`config.mk`:
```
export PLATFORM = ihp-sg13g2
export DESIGN_NAME = execute_stage_flat
export DESIGN_NICKNAME = d
export VERILOG_FILES = /design/src/rtl/execute_stage_if.sv /design/src/rtl/execute_stage.sv /design/src/flat_wrapper.sv
export SDC_FILE = /design/constraint.sdc
export NUM_CORES = 2
export LEC_CHECK = 0
export BUFFER_PORTS_ARGS = -buffer_cell sg13g2_buf_4
export CELL_PAD_IN_SITES_DETAIL_PLACEMENT = 1
export CELL_PAD_IN_SITES_GLOBAL_PLACEMENT = 2
export CORE_UTILIZATION = 29
export DETAILED_ROUTE_END_ITERATION = 8
export GPL_TIMING_DRIVEN = 0
export PLACE_DENSITY = 0.64
export SLEW_MARGIN = 20
export SYNTH_ARGS = -nofsm -noshare
export SYNTH_HDL_FRONTEND = slang
export SYNTH_SLANG_ARGS = --single-unit
```
`constraint.sdc`:
```
create_clock -name i_clk -period 9.8 [get_ports i_clk]
set_input_delay 0.98 -clock i_clk [delete_from_list [all_inputs] [get_ports i_clk]]
set_output_delay 0.98 -clock i_clk [all_outputs]
set_load 0.02 [all_outputs]
```
`src/rtl/execute_stage_if.sv`:
```
// ID/EX operand and control bundle into the execute stage, EX/MEM register fields and stall out of it.
// master = upstream pipeline side, slave = execute_stage.
interface execute_stage_if #(
    parameter int P_DATA_WIDTH = 32,
    parameter int P_PC_WIDTH   = 11
) ();
    logic                    i_regwrite_e;
    logic                    i_memwrite_e;
    logic [1:0]              i_resultsrc_e;
    logic                    i_alusrc_e;
    logic [3:0]              i_alu_ctrl_e;
    logic                    i_muldiv_e;
    logic [2:0]              i_f3_e;
    logic [P_DATA_WIDTH-1:0] i_rs1_data_e;
    logic [P_DATA_WIDTH-1:0] i_rs2_data_e;
    logic [P_DATA_WIDTH-1:0] i_imm_e;
    logic [4:0]              i_rd_addr_e;
    logic [P_PC_WIDTH-1:0]   i_pc4_e;
    logic                    i_flush_e;
    logic                    o_stall_e;
    logic                    o_regwrite_m;
    logic                    o_memwrite_m;
    logic [1:0]              o_resultsrc_m;
    logic [P_DATA_WIDTH-1:0] o_alu_result_m;
    logic [P_DATA_WIDTH-1:0] o_write_data_m;
    logic [4:0]              o_rd_addr_m;
    logic [P_PC_WIDTH-1:0]   o_pc4_m;
    logic [2:0]              o_f3_m;

    modport master (
        output i_regwrite_e, i_memwrite_e, i_resultsrc_e, i_alusrc_e, i_alu_ctrl_e,
               i_muldiv_e, i_f3_e, i_rs1_data_e, i_rs2_data_e, i_imm_e, i_rd_addr_e,
               i_pc4_e, i_flush_e,
        input  o_stall_e, o_regwrite_m, o_memwrite_m, o_resultsrc_m, o_alu_result_m,
               o_write_data_m, o_rd_addr_m, o_pc4_m, o_f3_m
    );

    modport slave (
        input  i_regwrite_e, i_memwrite_e, i_resultsrc_e, i_alusrc_e, i_alu_ctrl_e,
               i_muldiv_e, i_f3_e, i_rs1_data_e, i_rs2_data_e, i_imm_e, i_rd_addr_e,
               i_pc4_e, i_flush_e,
        output o_stall_e, o_regwrite_m, o_memwrite_m, o_resultsrc_m, o_alu_result_m,
               o_write_data_m, o_rd_addr_m, o_pc4_m, o_f3_m
    );
endinterface

```
`src/rtl/execute_stage.sv`:
```
// Execute stage: ALU, single-cycle RV32M multiply and EX/MEM register.
// Define RV32M_DIV_EN to build the iterative restoring divider; without it divide/remainder return 0.
module execute_stage #(
    parameter int P_DATA_WIDTH = 32,
    parameter int P_PC_WIDTH   = 11
) (
    input  logic           i_clk,
    input  logic           i_rst,
    execute_stage_if.slave ex
);
    localparam int W = P_DATA_WIDTH;

    typedef struct packed {
        logic                  regwrite;
        logic                  memwrite;
        logic [1:0]            resultsrc;
        logic [W-1:0]          alu_result;
        logic [W-1:0]          write_data;
        logic [4:0]            rd_addr;
        logic [P_PC_WIDTH-1:0] pc4;
        logic [2:0]            f3;
    } exmem_t;

    localparam exmem_t C_BUBBLE = {$bits(exmem_t){1'b0}};

    logic [W-1:0]   b_s;
    logic [W-1:0]   alu_s;
    logic [W-1:0]   mul_s;
    logic [W-1:0]   ex_res_s;
    logic [2*W-1:0] mul_a_s;
    logic [2*W-1:0] mul_b_s;
    logic [2*W-1:0] prod_s;
    logic           mul_a_signed_s;
    logic           mul_b_signed_s;
    exmem_t         live_s;
    exmem_t         div_pl_s;
    exmem_t         exmem_r;
    logic           stall_s;
    logic           bubble_sel_s;
    logic           done_sel_s;

    assign b_s = ex.i_alusrc_e ? ex.i_imm_e : ex.i_rs2_data_e;

    // ALU operation decode
    always_comb begin
        alu_s = {W{1'b0}};
        case (ex.i_alu_ctrl_e)
            4'd0:    alu_s = ex.i_rs1_data_e + b_s;
            4'd1:    alu_s = ex.i_rs1_data_e - b_s;
            4'd2:    alu_s = ex.i_rs1_data_e & b_s;
            4'd3:    alu_s = ex.i_rs1_data_e | b_s;
            4'd4:    alu_s = ex.i_rs1_data_e ^ b_s;
            4'd5:    alu_s = ex.i_rs1_data_e << b_s[4:0];
            4'd6:    alu_s = ex.i_rs1_data_e >> b_s[4:0];
            4'd7:    alu_s = $signed(ex.i_rs1_data_e) >>> b_s[4:0];
            4'd8:    alu_s = {{(W-1){1'b0}}, ($signed(ex.i_rs1_data_e) < $signed(b_s))};
            4'd9:    alu_s = {{(W-1){1'b0}}, (ex.i_rs1_data_e < b_s)};
            default: alu_s = {W{1'b0}};
        endcase
    end

    // One shared 2W-bit multiplier; operand extension picks signed/mixed/unsigned, and the low half is sign-agnostic
    assign mul_a_signed_s = (ex.i_f3_e[1:0] != 2'b11);
    assign mul_b_signed_s = (ex.i_f3_e[1:0] == 2'b01);
    assign mul_a_s = {{W{mul_a_signed_s & ex.i_rs1_data_e[W-1]}}, ex.i_rs1_data_e};
    assign mul_b_s = {{W{mul_b_signed_s & ex.i_rs2_data_e[W-1]}}, ex.i_rs2_data_e};
    assign prod_s  = mul_a_s * mul_b_s;

    // M-extension result select; divide codes read 0 here and the divider supplies its own result
    always_comb begin
        mul_s = {W{1'b0}};
        if (ex.i_f3_e[2]) begin
            mul_s = {W{1'b0}};
        end else if (ex.i_f3_e[1:0] == 2'b00) begin
            mul_s = prod_s[W-1:0];
        end else begin
            mul_s = prod_s[2*W-1:W];
        end
    end

    assign ex_res_s = ex.i_muldiv_e ? mul_s : alu_s;

    // Payload for the instruction currently in EX
    always_comb begin
        live_s            = C_BUBBLE;
        live_s.regwrite   = ex.i_regwrite_e;
        live_s.memwrite   = ex.i_memwrite_e;
        live_s.resultsrc  = ex.i_resultsrc_e;
        live_s.alu_result = ex_res_s;
        live_s.write_data = ex.i_rs2_data_e;
        live_s.rd_addr    = ex.i_rd_addr_e;
        live_s.pc4        = ex.i_pc4_e;
        live_s.f3         = ex.i_f3_e;
    end

`ifdef RV32M_DIV_EN
    typedef enum logic [1:0] {S_IDLE = 2'd0, S_BUSY = 2'd1, S_DONE = 2'd2} div_state_e;

    div_state_e   state_r;
    div_state_e   state_nxt_s;
    logic [5:0]   count_r;
    logic [W-1:0] quo_r;
    logic [W-1:0] rem_r;
    logic [W-1:0] dvs_r;
    logic         neg_q_r;
    logic         neg_r_r;
    exmem_t       hold_r;
    logic         is_div_s;
    logic         signed_s;
    logic         a_neg_s;
    logic         b_neg_s;
    logic [W-1:0] a_mag_s;
    logic [W-1:0] b_mag_s;
    logic         div_zero_s;
    logic         div_ovf_s;
    logic         issue_s;
    logic [W:0]   trial_s;
    logic [W:0]   diff_s;
    logic [W-1:0] q_fix_s;
    logic [W-1:0] r_fix_s;

    assign is_div_s   = ex.i_muldiv_e & ex.i_f3_e[2];
    assign signed_s   = ~ex.i_f3_e[0];
    assign a_neg_s    = signed_s & ex.i_rs1_data_e[W-1];
    assign b_neg_s    = signed_s & ex.i_rs2_data_e[W-1];
    assign a_mag_s    = a_neg_s ? -ex.i_rs1_data_e : ex.i_rs1_data_e;
    assign b_mag_s    = b_neg_s ? -ex.i_rs2_data_e : ex.i_rs2_data_e;
    assign div_zero_s = (ex.i_rs2_data_e == {W{1'b0}});
    assign div_ovf_s  = signed_s & (ex.i_rs1_data_e == {1'b1, {(W-1){1'b0}}})
                                 & (ex.i_rs2_data_e == {W{1'b1}});
    assign issue_s    = (state_r == S_IDLE) & is_div_s & ~ex.i_flush_e & ~i_rst;
    assign trial_s    = {rem_r, quo_r[W-1]};
    assign diff_s     = trial_s - {1'b0, dvs_r};
    assign q_fix_s    = neg_q_r ? -quo_r : quo_r;
    assign r_fix_s    = neg_r_r ? -rem_r : rem_r;

    // Divider state register
    always_ff @(posedge i_clk) begin
        if (i_rst) begin
            state_r <= S_IDLE;
        end else begin
            state_r <= state_nxt_s;
        end
    end

    // Divider next state and pipeline control; reset and flush override any divide in flight
    always_comb begin
        state_nxt_s  = state_r;
        stall_s      = 1'b0;
        bubble_sel_s = 1'b0;
        done_sel_s   = 1'b0;
        if (i_rst || ex.i_flush_e) begin
            state_nxt_s = S_IDLE;
        end else begin
            case (state_r)
                S_IDLE: begin
                    if (is_div_s) begin
                        stall_s      = 1'b1;
                        bubble_sel_s = 1'b1;
                        state_nxt_s  = (div_zero_s || div_ovf_s) ? S_DONE : S_BUSY;
                    end else begin
                        state_nxt_s  = S_IDLE;
                    end
                end
                S_BUSY: begin
                    stall_s      = 1'b1;
                    bubble_sel_s = 1'b1;
                    if (count_r == 6'd31) begin
                        state_nxt_s = S_DONE;
                    end else begin
                        state_nxt_s = S_BUSY;
                    end
                end
                S_DONE: begin
                    done_sel_s  = 1'b1;
                    state_nxt_s = S_IDLE;
                end
                default: state_nxt_s = S_IDLE;
            endcase
        end
    end

    // Divider datapath: capture magnitudes at issue, then one restoring step per BUSY cycle
    always_ff @(posedge i_clk) begin
        if (i_rst) begin
            count_r <= 6'd0;
            quo_r   <= {W{1'b0}};
            rem_r   <= {W{1'b0}};
            dvs_r   <= {W{1'b0}};
            neg_q_r <= 1'b0;
            neg_r_r <= 1'b0;
            hold_r  <= C_BUBBLE;
        end else if (issue_s) begin
            count_r <= 6'd0;
            dvs_r   <= b_mag_s;
            hold_r  <= live_s;
            if (div_zero_s) begin
                quo_r   <= {W{1'b1}};
                rem_r   <= ex.i_rs1_data_e;
                neg_q_r <= 1'b0;
                neg_r_r <= 1'b0;
            end else if (div_ovf_s) begin
                quo_r   <= {1'b1, {(W-1){1'b0}}};
                rem_r   <= {W{1'b0}};
                neg_q_r <= 1'b0;
                neg_r_r <= 1'b0;
            end else begin
                quo_r   <= a_mag_s;
                rem_r   <= {W{1'b0}};
                neg_q_r <= a_neg_s ^ b_neg_s;
                neg_r_r <= a_neg_s;
            end
        end else if (state_r == S_BUSY) begin
            count_r <= count_r + 6'd1;
            quo_r   <= {quo_r[W-2:0], ~diff_s[W]};
            rem_r   <= diff_s[W] ? trial_s[W-1:0] : diff_s[W-1:0];
        end
    end

    // Finished divide: held controls with the sign-corrected quotient or remainder
    always_comb begin
        div_pl_s = hold_r;
        if (hold_r.f3[1]) begin
            div_pl_s.alu_result = r_fix_s;
        end else begin
            div_pl_s.alu_result = q_fix_s;
        end
    end
`else
    assign stall_s      = 1'b0;
    assign bubble_sel_s = 1'b0;
    assign done_sel_s   = 1'b0;
    assign div_pl_s     = C_BUBBLE;
`endif

    // EX/MEM pipeline register
    always_ff @(posedge i_clk) begin
        if (i_rst) begin
            exmem_r <= C_BUBBLE;
        end else if (ex.i_flush_e) begin
            exmem_r <= C_BUBBLE;
        end else if (done_sel_s) begin
            exmem_r <= div_pl_s;
        end else if (bubble_sel_s) begin
            exmem_r <= C_BUBBLE;
        end else begin
            exmem_r <= live_s;
        end
    end

    assign ex.o_stall_e      = stall_s;
    assign ex.o_regwrite_m   = exmem_r.regwrite;
    assign ex.o_memwrite_m   = exmem_r.memwrite;
    assign ex.o_resultsrc_m  = exmem_r.resultsrc;
    assign ex.o_alu_result_m = exmem_r.alu_result;
    assign ex.o_write_data_m = exmem_r.write_data;
    assign ex.o_rd_addr_m    = exmem_r.rd_addr;
    assign ex.o_pc4_m        = exmem_r.pc4;
    assign ex.o_f3_m         = exmem_r.f3;
endmodule

```
`src/flat_wrapper.sv`:
```
// flat-port wrapper written by rule: the top's interface ports become plain ports
module execute_stage_flat 
#(
    parameter int P_DATA_WIDTH = 32,
    parameter int P_PC_WIDTH   = 11
)
  (i_clk, i_rst, ex_i_regwrite_e, ex_i_memwrite_e, ex_i_resultsrc_e, ex_i_alusrc_e, ex_i_alu_ctrl_e, ex_i_muldiv_e, ex_i_f3_e, ex_i_rs1_data_e, ex_i_rs2_data_e, ex_i_imm_e, ex_i_rd_addr_e, ex_i_pc4_e, ex_i_flush_e, ex_o_stall_e, ex_o_regwrite_m, ex_o_memwrite_m, ex_o_resultsrc_m, ex_o_alu_result_m, ex_o_write_data_m, ex_o_rd_addr_m, ex_o_pc4_m, ex_o_f3_m);
  execute_stage_if #(.P_DATA_WIDTH(P_DATA_WIDTH), .P_PC_WIDTH(P_PC_WIDTH)) ex_i ();
  input  logic i_clk;
  input  logic i_rst;
  input wire logic [$bits(ex_i.i_regwrite_e)-1:0] ex_i_regwrite_e;
  input wire logic [$bits(ex_i.i_memwrite_e)-1:0] ex_i_memwrite_e;
  input wire logic [$bits(ex_i.i_resultsrc_e)-1:0] ex_i_resultsrc_e;
  input wire logic [$bits(ex_i.i_alusrc_e)-1:0] ex_i_alusrc_e;
  input wire logic [$bits(ex_i.i_alu_ctrl_e)-1:0] ex_i_alu_ctrl_e;
  input wire logic [$bits(ex_i.i_muldiv_e)-1:0] ex_i_muldiv_e;
  input wire logic [$bits(ex_i.i_f3_e)-1:0] ex_i_f3_e;
  input wire logic [$bits(ex_i.i_rs1_data_e)-1:0] ex_i_rs1_data_e;
  input wire logic [$bits(ex_i.i_rs2_data_e)-1:0] ex_i_rs2_data_e;
  input wire logic [$bits(ex_i.i_imm_e)-1:0] ex_i_imm_e;
  input wire logic [$bits(ex_i.i_rd_addr_e)-1:0] ex_i_rd_addr_e;
  input wire logic [$bits(ex_i.i_pc4_e)-1:0] ex_i_pc4_e;
  input wire logic [$bits(ex_i.i_flush_e)-1:0] ex_i_flush_e;
  output wire logic [$bits(ex_i.o_stall_e)-1:0] ex_o_stall_e;
  output wire logic [$bits(ex_i.o_regwrite_m)-1:0] ex_o_regwrite_m;
  output wire logic [$bits(ex_i.o_memwrite_m)-1:0] ex_o_memwrite_m;
  output wire logic [$bits(ex_i.o_resultsrc_m)-1:0] ex_o_resultsrc_m;
  output wire logic [$bits(ex_i.o_alu_result_m)-1:0] ex_o_alu_result_m;
  output wire logic [$bits(ex_i.o_write_data_m)-1:0] ex_o_write_data_m;
  output wire logic [$bits(ex_i.o_rd_addr_m)-1:0] ex_o_rd_addr_m;
  output wire logic [$bits(ex_i.o_pc4_m)-1:0] ex_o_pc4_m;
  output wire logic [$bits(ex_i.o_f3_m)-1:0] ex_o_f3_m;
  assign ex_i.i_regwrite_e = ex_i_regwrite_e;
  assign ex_i.i_memwrite_e = ex_i_memwrite_e;
  assign ex_i.i_resultsrc_e = ex_i_resultsrc_e;
  assign ex_i.i_alusrc_e = ex_i_alusrc_e;
  assign ex_i.i_alu_ctrl_e = ex_i_alu_ctrl_e;
  assign ex_i.i_muldiv_e = ex_i_muldiv_e;
  assign ex_i.i_f3_e = ex_i_f3_e;
  assign ex_i.i_rs1_data_e = ex_i_rs1_data_e;
  assign ex_i.i_rs2_data_e = ex_i_rs2_data_e;
  assign ex_i.i_imm_e = ex_i_imm_e;
  assign ex_i.i_rd_addr_e = ex_i_rd_addr_e;
  assign ex_i.i_pc4_e = ex_i_pc4_e;
  assign ex_i.i_flush_e = ex_i_flush_e;
  assign ex_o_stall_e = ex_i.o_stall_e;
  assign ex_o_regwrite_m = ex_i.o_regwrite_m;
  assign ex_o_memwrite_m = ex_i.o_memwrite_m;
  assign ex_o_resultsrc_m = ex_i.o_resultsrc_m;
  assign ex_o_alu_result_m = ex_i.o_alu_result_m;
  assign ex_o_write_data_m = ex_i.o_write_data_m;
  assign ex_o_rd_addr_m = ex_i.o_rd_addr_m;
  assign ex_o_pc4_m = ex_i.o_pc4_m;
  assign ex_o_f3_m = ex_i.o_f3_m;
  execute_stage #(.P_DATA_WIDTH(P_DATA_WIDTH), .P_PC_WIDTH(P_PC_WIDTH)) u_core (.i_clk(i_clk), .i_rst(i_rst), .ex(ex_i));
endmodule
```
## Yosys cells after proc, flatten, opt, wreduce, memory -nomap -nowiden

Cells that the tools add are included.
W data, S select, Z words.

- Register bits after elaboration: 87
- Output and inout bits: 88

- Add/subtract/negate cells: 2
- Multipliers: 1
- $lt $le $gt $ge: 2
- Eq/ne operators: 11
- Shift operators: 3
- Mux-type cells: 5
- Bitwise operators: 5
- Reductions and logical operators: 3

Operators by type and width:

| cell | count |
|---|---|
| $pmux W32 S10 | 1 |
| $mux W32 | 4 |
| $lt A32 B32 Y1 | 2 |
| $mul A33 B33 Y64 | 1 |
| $add A32 B32 Y32 | 1 |
| $and A32 B32 Y32 | 1 |
| $or A32 B32 Y32 | 1 |
| $shl A32 B5 Y32 | 1 |
| $shr A32 B5 Y32 | 1 |
| $sshr A32 B5 Y32 | 1 |
| $sub A32 B32 Y32 | 1 |
| $xor A32 B32 Y32 | 1 |
| $eq A4 B3 Y1 const B | 4 |
| $eq A4 B2 Y1 const B | 2 |
| $eq A4 B4 Y1 const B | 2 |
| $eq A4 B1 Y1 const B | 1 |
| $logic_not A4 Y1 | 1 |
| $and A1 B1 Y1 | 2 |
| $eq A2 B1 Y1 const B | 1 |
| $logic_not A2 Y1 | 1 |
| $ne A2 B2 Y1 const B | 1 |
| $reduce_or A2 Y1 | 1 |

## Logic depth before layout (Yosys ltp)

- Depth after elaboration: 6
- Depth in mapped cells: 52

## Worst setup path before layout

Ideal clock, no wire load.

- Kind: input to register
- Start point: in ex_i_rs2_data_e[9]
- End point: reg u_core.exmem_r (netlist bit u_core.ex.o_alu_result_m[30])
- Setup time: 128 ps
- Data arrival time: 6,007 ps
- Setup slack: 3,665 ps
- Stages on the path: 48
- Path buffers: 13
- Cells stage by stage: buf_4 > buf_16 > nand2_1 > xnor2_1 > xnor2_1 > buf_2 > xnor2_1 > mux2_1 > mux2_1 > buf_1 > a221oi_1 > nor4_1 > xor2_1 > nand3_1 > buf_1 > and4_1 > or3_1 > buf_1 > [... 12 more ...] > o21ai_1 > buf_4 > a21o_1 > buf_2 > a221oi_1 > buf_4 > o21ai_1 > a22oi_1 > o21ai_1 > buf_4 > a21o_1 > a21oi_1 > o21ai_1 > a22oi_1 > o21ai_1 > xnor2_1 > a22oi_1 > o21ai_1

- Longest elaborated chain between the ends: 4
- Elaborated cells between the ends (all ways): 8

Ends and longest elaborated chain:

| item | line | RTL |
|---|---|---|
| from (decl) | flat_wrapper.sv:19 | `input wire logic [$bits(ex_i.i_rs2_data_e)-1:0] ex_i_rs2_data_e;` |
| $mul A33 B33 Y64 or $mux W32 (tied branches) | execute_stage.sv:67, execute_stage.sv:42 |  |
| $mux W32, or another cell as far along | execute_stage.sv:74 | `end else if (ex.i_f3_e[1:0] == 2'b00) begin` |
| $mux W32 or $pmux W32 S10 (tied branches) | execute_stage.sv:72, execute_stage.sv:47 |  |
| $mux W32 * | execute_stage.sv:81 | `assign ex_res_s = ex.i_muldiv_e ? mul_s : alu_s;` |
| to (signal assigned) | execute_stage.sv:243 | `exmem_r <= div_pl_s;` |
| to (signal assigned) | execute_stage.sv:247 | `exmem_r <= live_s;` |
| to (decl) | execute_stage.sv:37 | `exmem_t exmem_r;` |

Mark *: on every way between the ends. The rest lies on a longest branch, timed or not.
A chain may end at the register's enable or synchronous reset.

## Worst setup path after layout

- Start point: in ex_i_rs1_data_e[2]
- End point: reg u_core.exmem_r (netlist bit u_core.ex.o_alu_result_m[30])

- Longest elaborated chain between the ends: 4
- Elaborated cells between the ends (all ways): 10

Ends and longest elaborated chain:

| item | line | RTL |
|---|---|---|
| from (decl) | flat_wrapper.sv:18 | `input wire logic [$bits(ex_i.i_rs1_data_e)-1:0] ex_i_rs1_data_e;` |
| $mul A33 B33 Y64 | execute_stage.sv:67 | `assign prod_s = mul_a_s * mul_b_s;` |
| $mux W32 | execute_stage.sv:74 |  |
| $mux W32 | execute_stage.sv:72 | `if (ex.i_f3_e[2]) begin` |
| $mux W32 * | execute_stage.sv:81 |  |

Marked as above.

==> run_results.csv <==
group,metric,value,unit
run_status,status,"complete, but fails checks",
run_status,violations,"max-fanout violations",
sta,period_needed,9150,ps
grt,grt_max_degree,17,
worst_setup_path,cp_data_arrival_time,9240,ps
logic_synthesis,synthMuxAreaShare,2.96,%
detailed_routing,vias,83600,
logic_synthesis,ys_seq_area_share,3.42,%
cells_and_area,fin_util,31.1,%
clocking,cts_tree,"built",
logic_synthesis,yosys.cell_types.count,40,
floorplanning,core,428000,µm²
detailed_routing,drc,0,
floorplanning,die_h,690,µm
detailed_routing,dr_wl_metal4,38800,µm
logic_synthesis,synth_warnings,1,
clocking,htreeDepth,4,
clocking,clk_pin_slew,30,ps
sta,finalHoldViolCount,0,
detailed_routing,dr.max_layer_used,"Metal5",
grt,gr-usage-all-layers,14.0,%
clocking,clockRootBuffer,"buf_16",
job,cap_violations,0,
cells_and_area,fin_cells,12500,
sta,worst_slew_pin_slew,802,ps
placement,placedCellCount,12400,
detailed_routing,antenna_left,0,
logic_synthesis,synth-simple-area-share,30.4,%
worst_setup_path,critPathKind,"in2reg",
floorplanning,start_util,29.1,%
cells_and_area,nets,12600,
worst_setup_path,start_kind,"input pin",
clocking,cts.sinks,87,
grt,grt_pass1_vias,81700,
sta,drv_fanout,3,
grt,antenna_found_initial,31,
placement,globalplace.congestion,0.548,
floorplanning,dieArea,477000,µm²
logic_synthesis,synth_top_area_share,20.1,%
floorplanning,ioPinCount,216,
placement,portBuffers,144,
clocking,cts_buffers,17,
sta,max_slew_margin,68.0,%
worst_setup_path,crit_required,9890,ps
worst_setup_path,slowest_stage,"xnor2_1",
cells_and_area,drive_gt1_share,7.30,%
sta,fin_crit_sh,93.4,%
floorplanning,taps,0,
cells_and_area,area_growth,6.87,%
worst_hold_path,hp-class,"in2reg",
sta,fmax,109,MHz
logic_synthesis,ys_ff_latch,87,
detailed_routing,wl_per_cell,43.4,µm
logic_synthesis,syn-cell-area,125000,µm²
detailed_routing,wl,541000,µm
detailed_routing,wl_metal2,256000,µm
logic_synthesis,synth_area_leaders,"xnor2_1 (20%), nand2_1 (11%), o21ai_1 (8.6%), xor2_1 (6.6%), a21oi_1 (5.5%)",
floorplanning,rows,173,
logic_synthesis,synth_compound_area_share,21.8,%
detailed_routing,drtIter0Drc,6951,
clocking,clk_path_buf_depth,2,
worst_setup_path,cp_max_fo,8,
detailed_routing,route.metal3.wl,240000,µm
logic_synthesis,synth_cells,11600,
worst_setup_path,cp-end-kind,"flop",
worst_setup_path,cp_slowest_stage_delay,440,ps
cells_and_area,n_fill_cell,33800,
logic_synthesis,synth_xor_area_share,26.7,%
floorplanning,die_w,690,µm
sta,drv_slew,0,
sta,finalSetupViolCount,0,
logic_synthesis,yosysTopAreaCell,"xnor2_1",
logic_synthesis,synth_comb_area_leader,"simple AND/OR/NAND/NOR gates",
detailed_routing,via_per_inst,6.71,
grt,grt_pass1_wl,731000,µm
worst_setup_path,crit_top_cell,"o21ai_1",
grt,grt_remaining_overflow,0,
placement,hpwl,482000,µm
logic_synthesis,synth.avg_cell_area,10.8,µm²
detailed_routing,first_pass_iters,5,
## cells in the mapped netlist, drive strengths merged
master     n
nor2     870
nand3    189
nand3b    26
and3      76
mux4      25
a21oi    776
a21o     309
nand4    252
or4        8
nand2   1904
nor2b    122
or2      261
dfrbpq    87
nor4      41
and2     348
xnor2   1721
tiehi      1
o21ai   1186
buf     1465
or3       62
mux2     151
and4      33
a22oi    319
nand2b   210
xor2     568
tielo      1
nor3     163
inv      269
a221oi   130
## cells in the final DEF (no fill, tap or decap), types with 269 or more instances in the layout
cell	netlist	routed
buf_2	211	305
a22oi_1	319	319
a21oi_1	761	759
buf_1	890	1399
buf_4	127	278
inv_1	261	269
a21o_1	309	309
o21ai_1	1186	1186
nand2_1	1890	1887
and2_1	348	348
nor2_1	866	864
xor2_1	568	568
xnor2_1	1721	1721
## cell type report
class	count	area [µm²]	share of cell area, %
Buffer	1465	16900	12.7
Clock buffer	17	771	0.579
Tie cell	88	639	0.480
Sequential cell	87	4260	3.20
Antenna cell	4	21.8	0.0164
Inverter	269	1480	1.11
Clock inverter	9	49.0	0.0368
Timing Repair Buffer	767	7040	5.29
Multi-Input combinational cell	9750	102000	76.6
## worst max-delay path: cells and delay by family
family          cells  cell delay (ps)
buf+inv            22             3580
simple gates        4              390
compound gates     20             2890
mux                 2              310
xor+xnor            5             1060
## metal layers
layer,global-route usage [%],up-vias
Metal1,-,39700
Metal5,0.441,-
Metal4,1.66,199
Metal2,32.1,40400
Metal3,22.8,3237
## kinds of logic (layout without fill, tap and decap cells)
family / after synthesis / count (layout)
AOI/OAI and AO/OA: 2720 / 2720
DFF: 87 / 87
and+or+nand+nor: 4565 / 4565
xor gates and xnor gates: 2289 / 2289
buffers and inverters: 1734 / 2527
muxes: 176 / 176
other: 2 / 92
## path summary, 6_finish.rpt
kind / startpoint / to / slack (ps) / depth (start not counted)
worst max-delay path: ex_i_rs1_data_e[2] / u_core.ex.o_alu_result_m[30] / 650 / 53
worst min-delay path: ex_i_pc4_e[4] / u_core.ex.o_pc4_m[4] / 910 / 2
## stage by stage
stage | hold slack [ps] | setup TNS [ps] | setup WS, ps | cell area [µm²]
final | 912 | 0 | 650 | 133000
after global routing | 888 | -65.8 | -30.5 | 133000
after CTS | 881 | 0 | 22.7 | 133000
after detailed placement | 1130 | -7350 | -889 | 132000
after global placement | 1130 | 0 | 738 | 127000
after floorplan | 1070 | 0 | 3670 | 125000
## what timing repair did
item | CTS | global route
resized for setup | 21 | 81
pin swaps | 14 | 30
setup buffers | 17 | 24
setup endpoints to repair | 12 | 8
hold buffers | 0 | 0
## flip-flops by register name, indices dropped and copies added (netlist names)
register                  flops
u_core.ex.o_memwrite_m        1
u_core.ex.o_pc4_m            11
u_core.ex.o_f3_m              3
u_core.ex.o_regwrite_m        1
u_core.ex.o_rd_addr_m         5
u_core.ex.o_alu_result_m     32
u_core.ex.o_resultsrc_m       2
u_core.ex.o_write_data_m     32
Power is left out: the tool's default activity adds up to more than one toggle a clock period on the data nets, which glitch-free logic cannot reach.
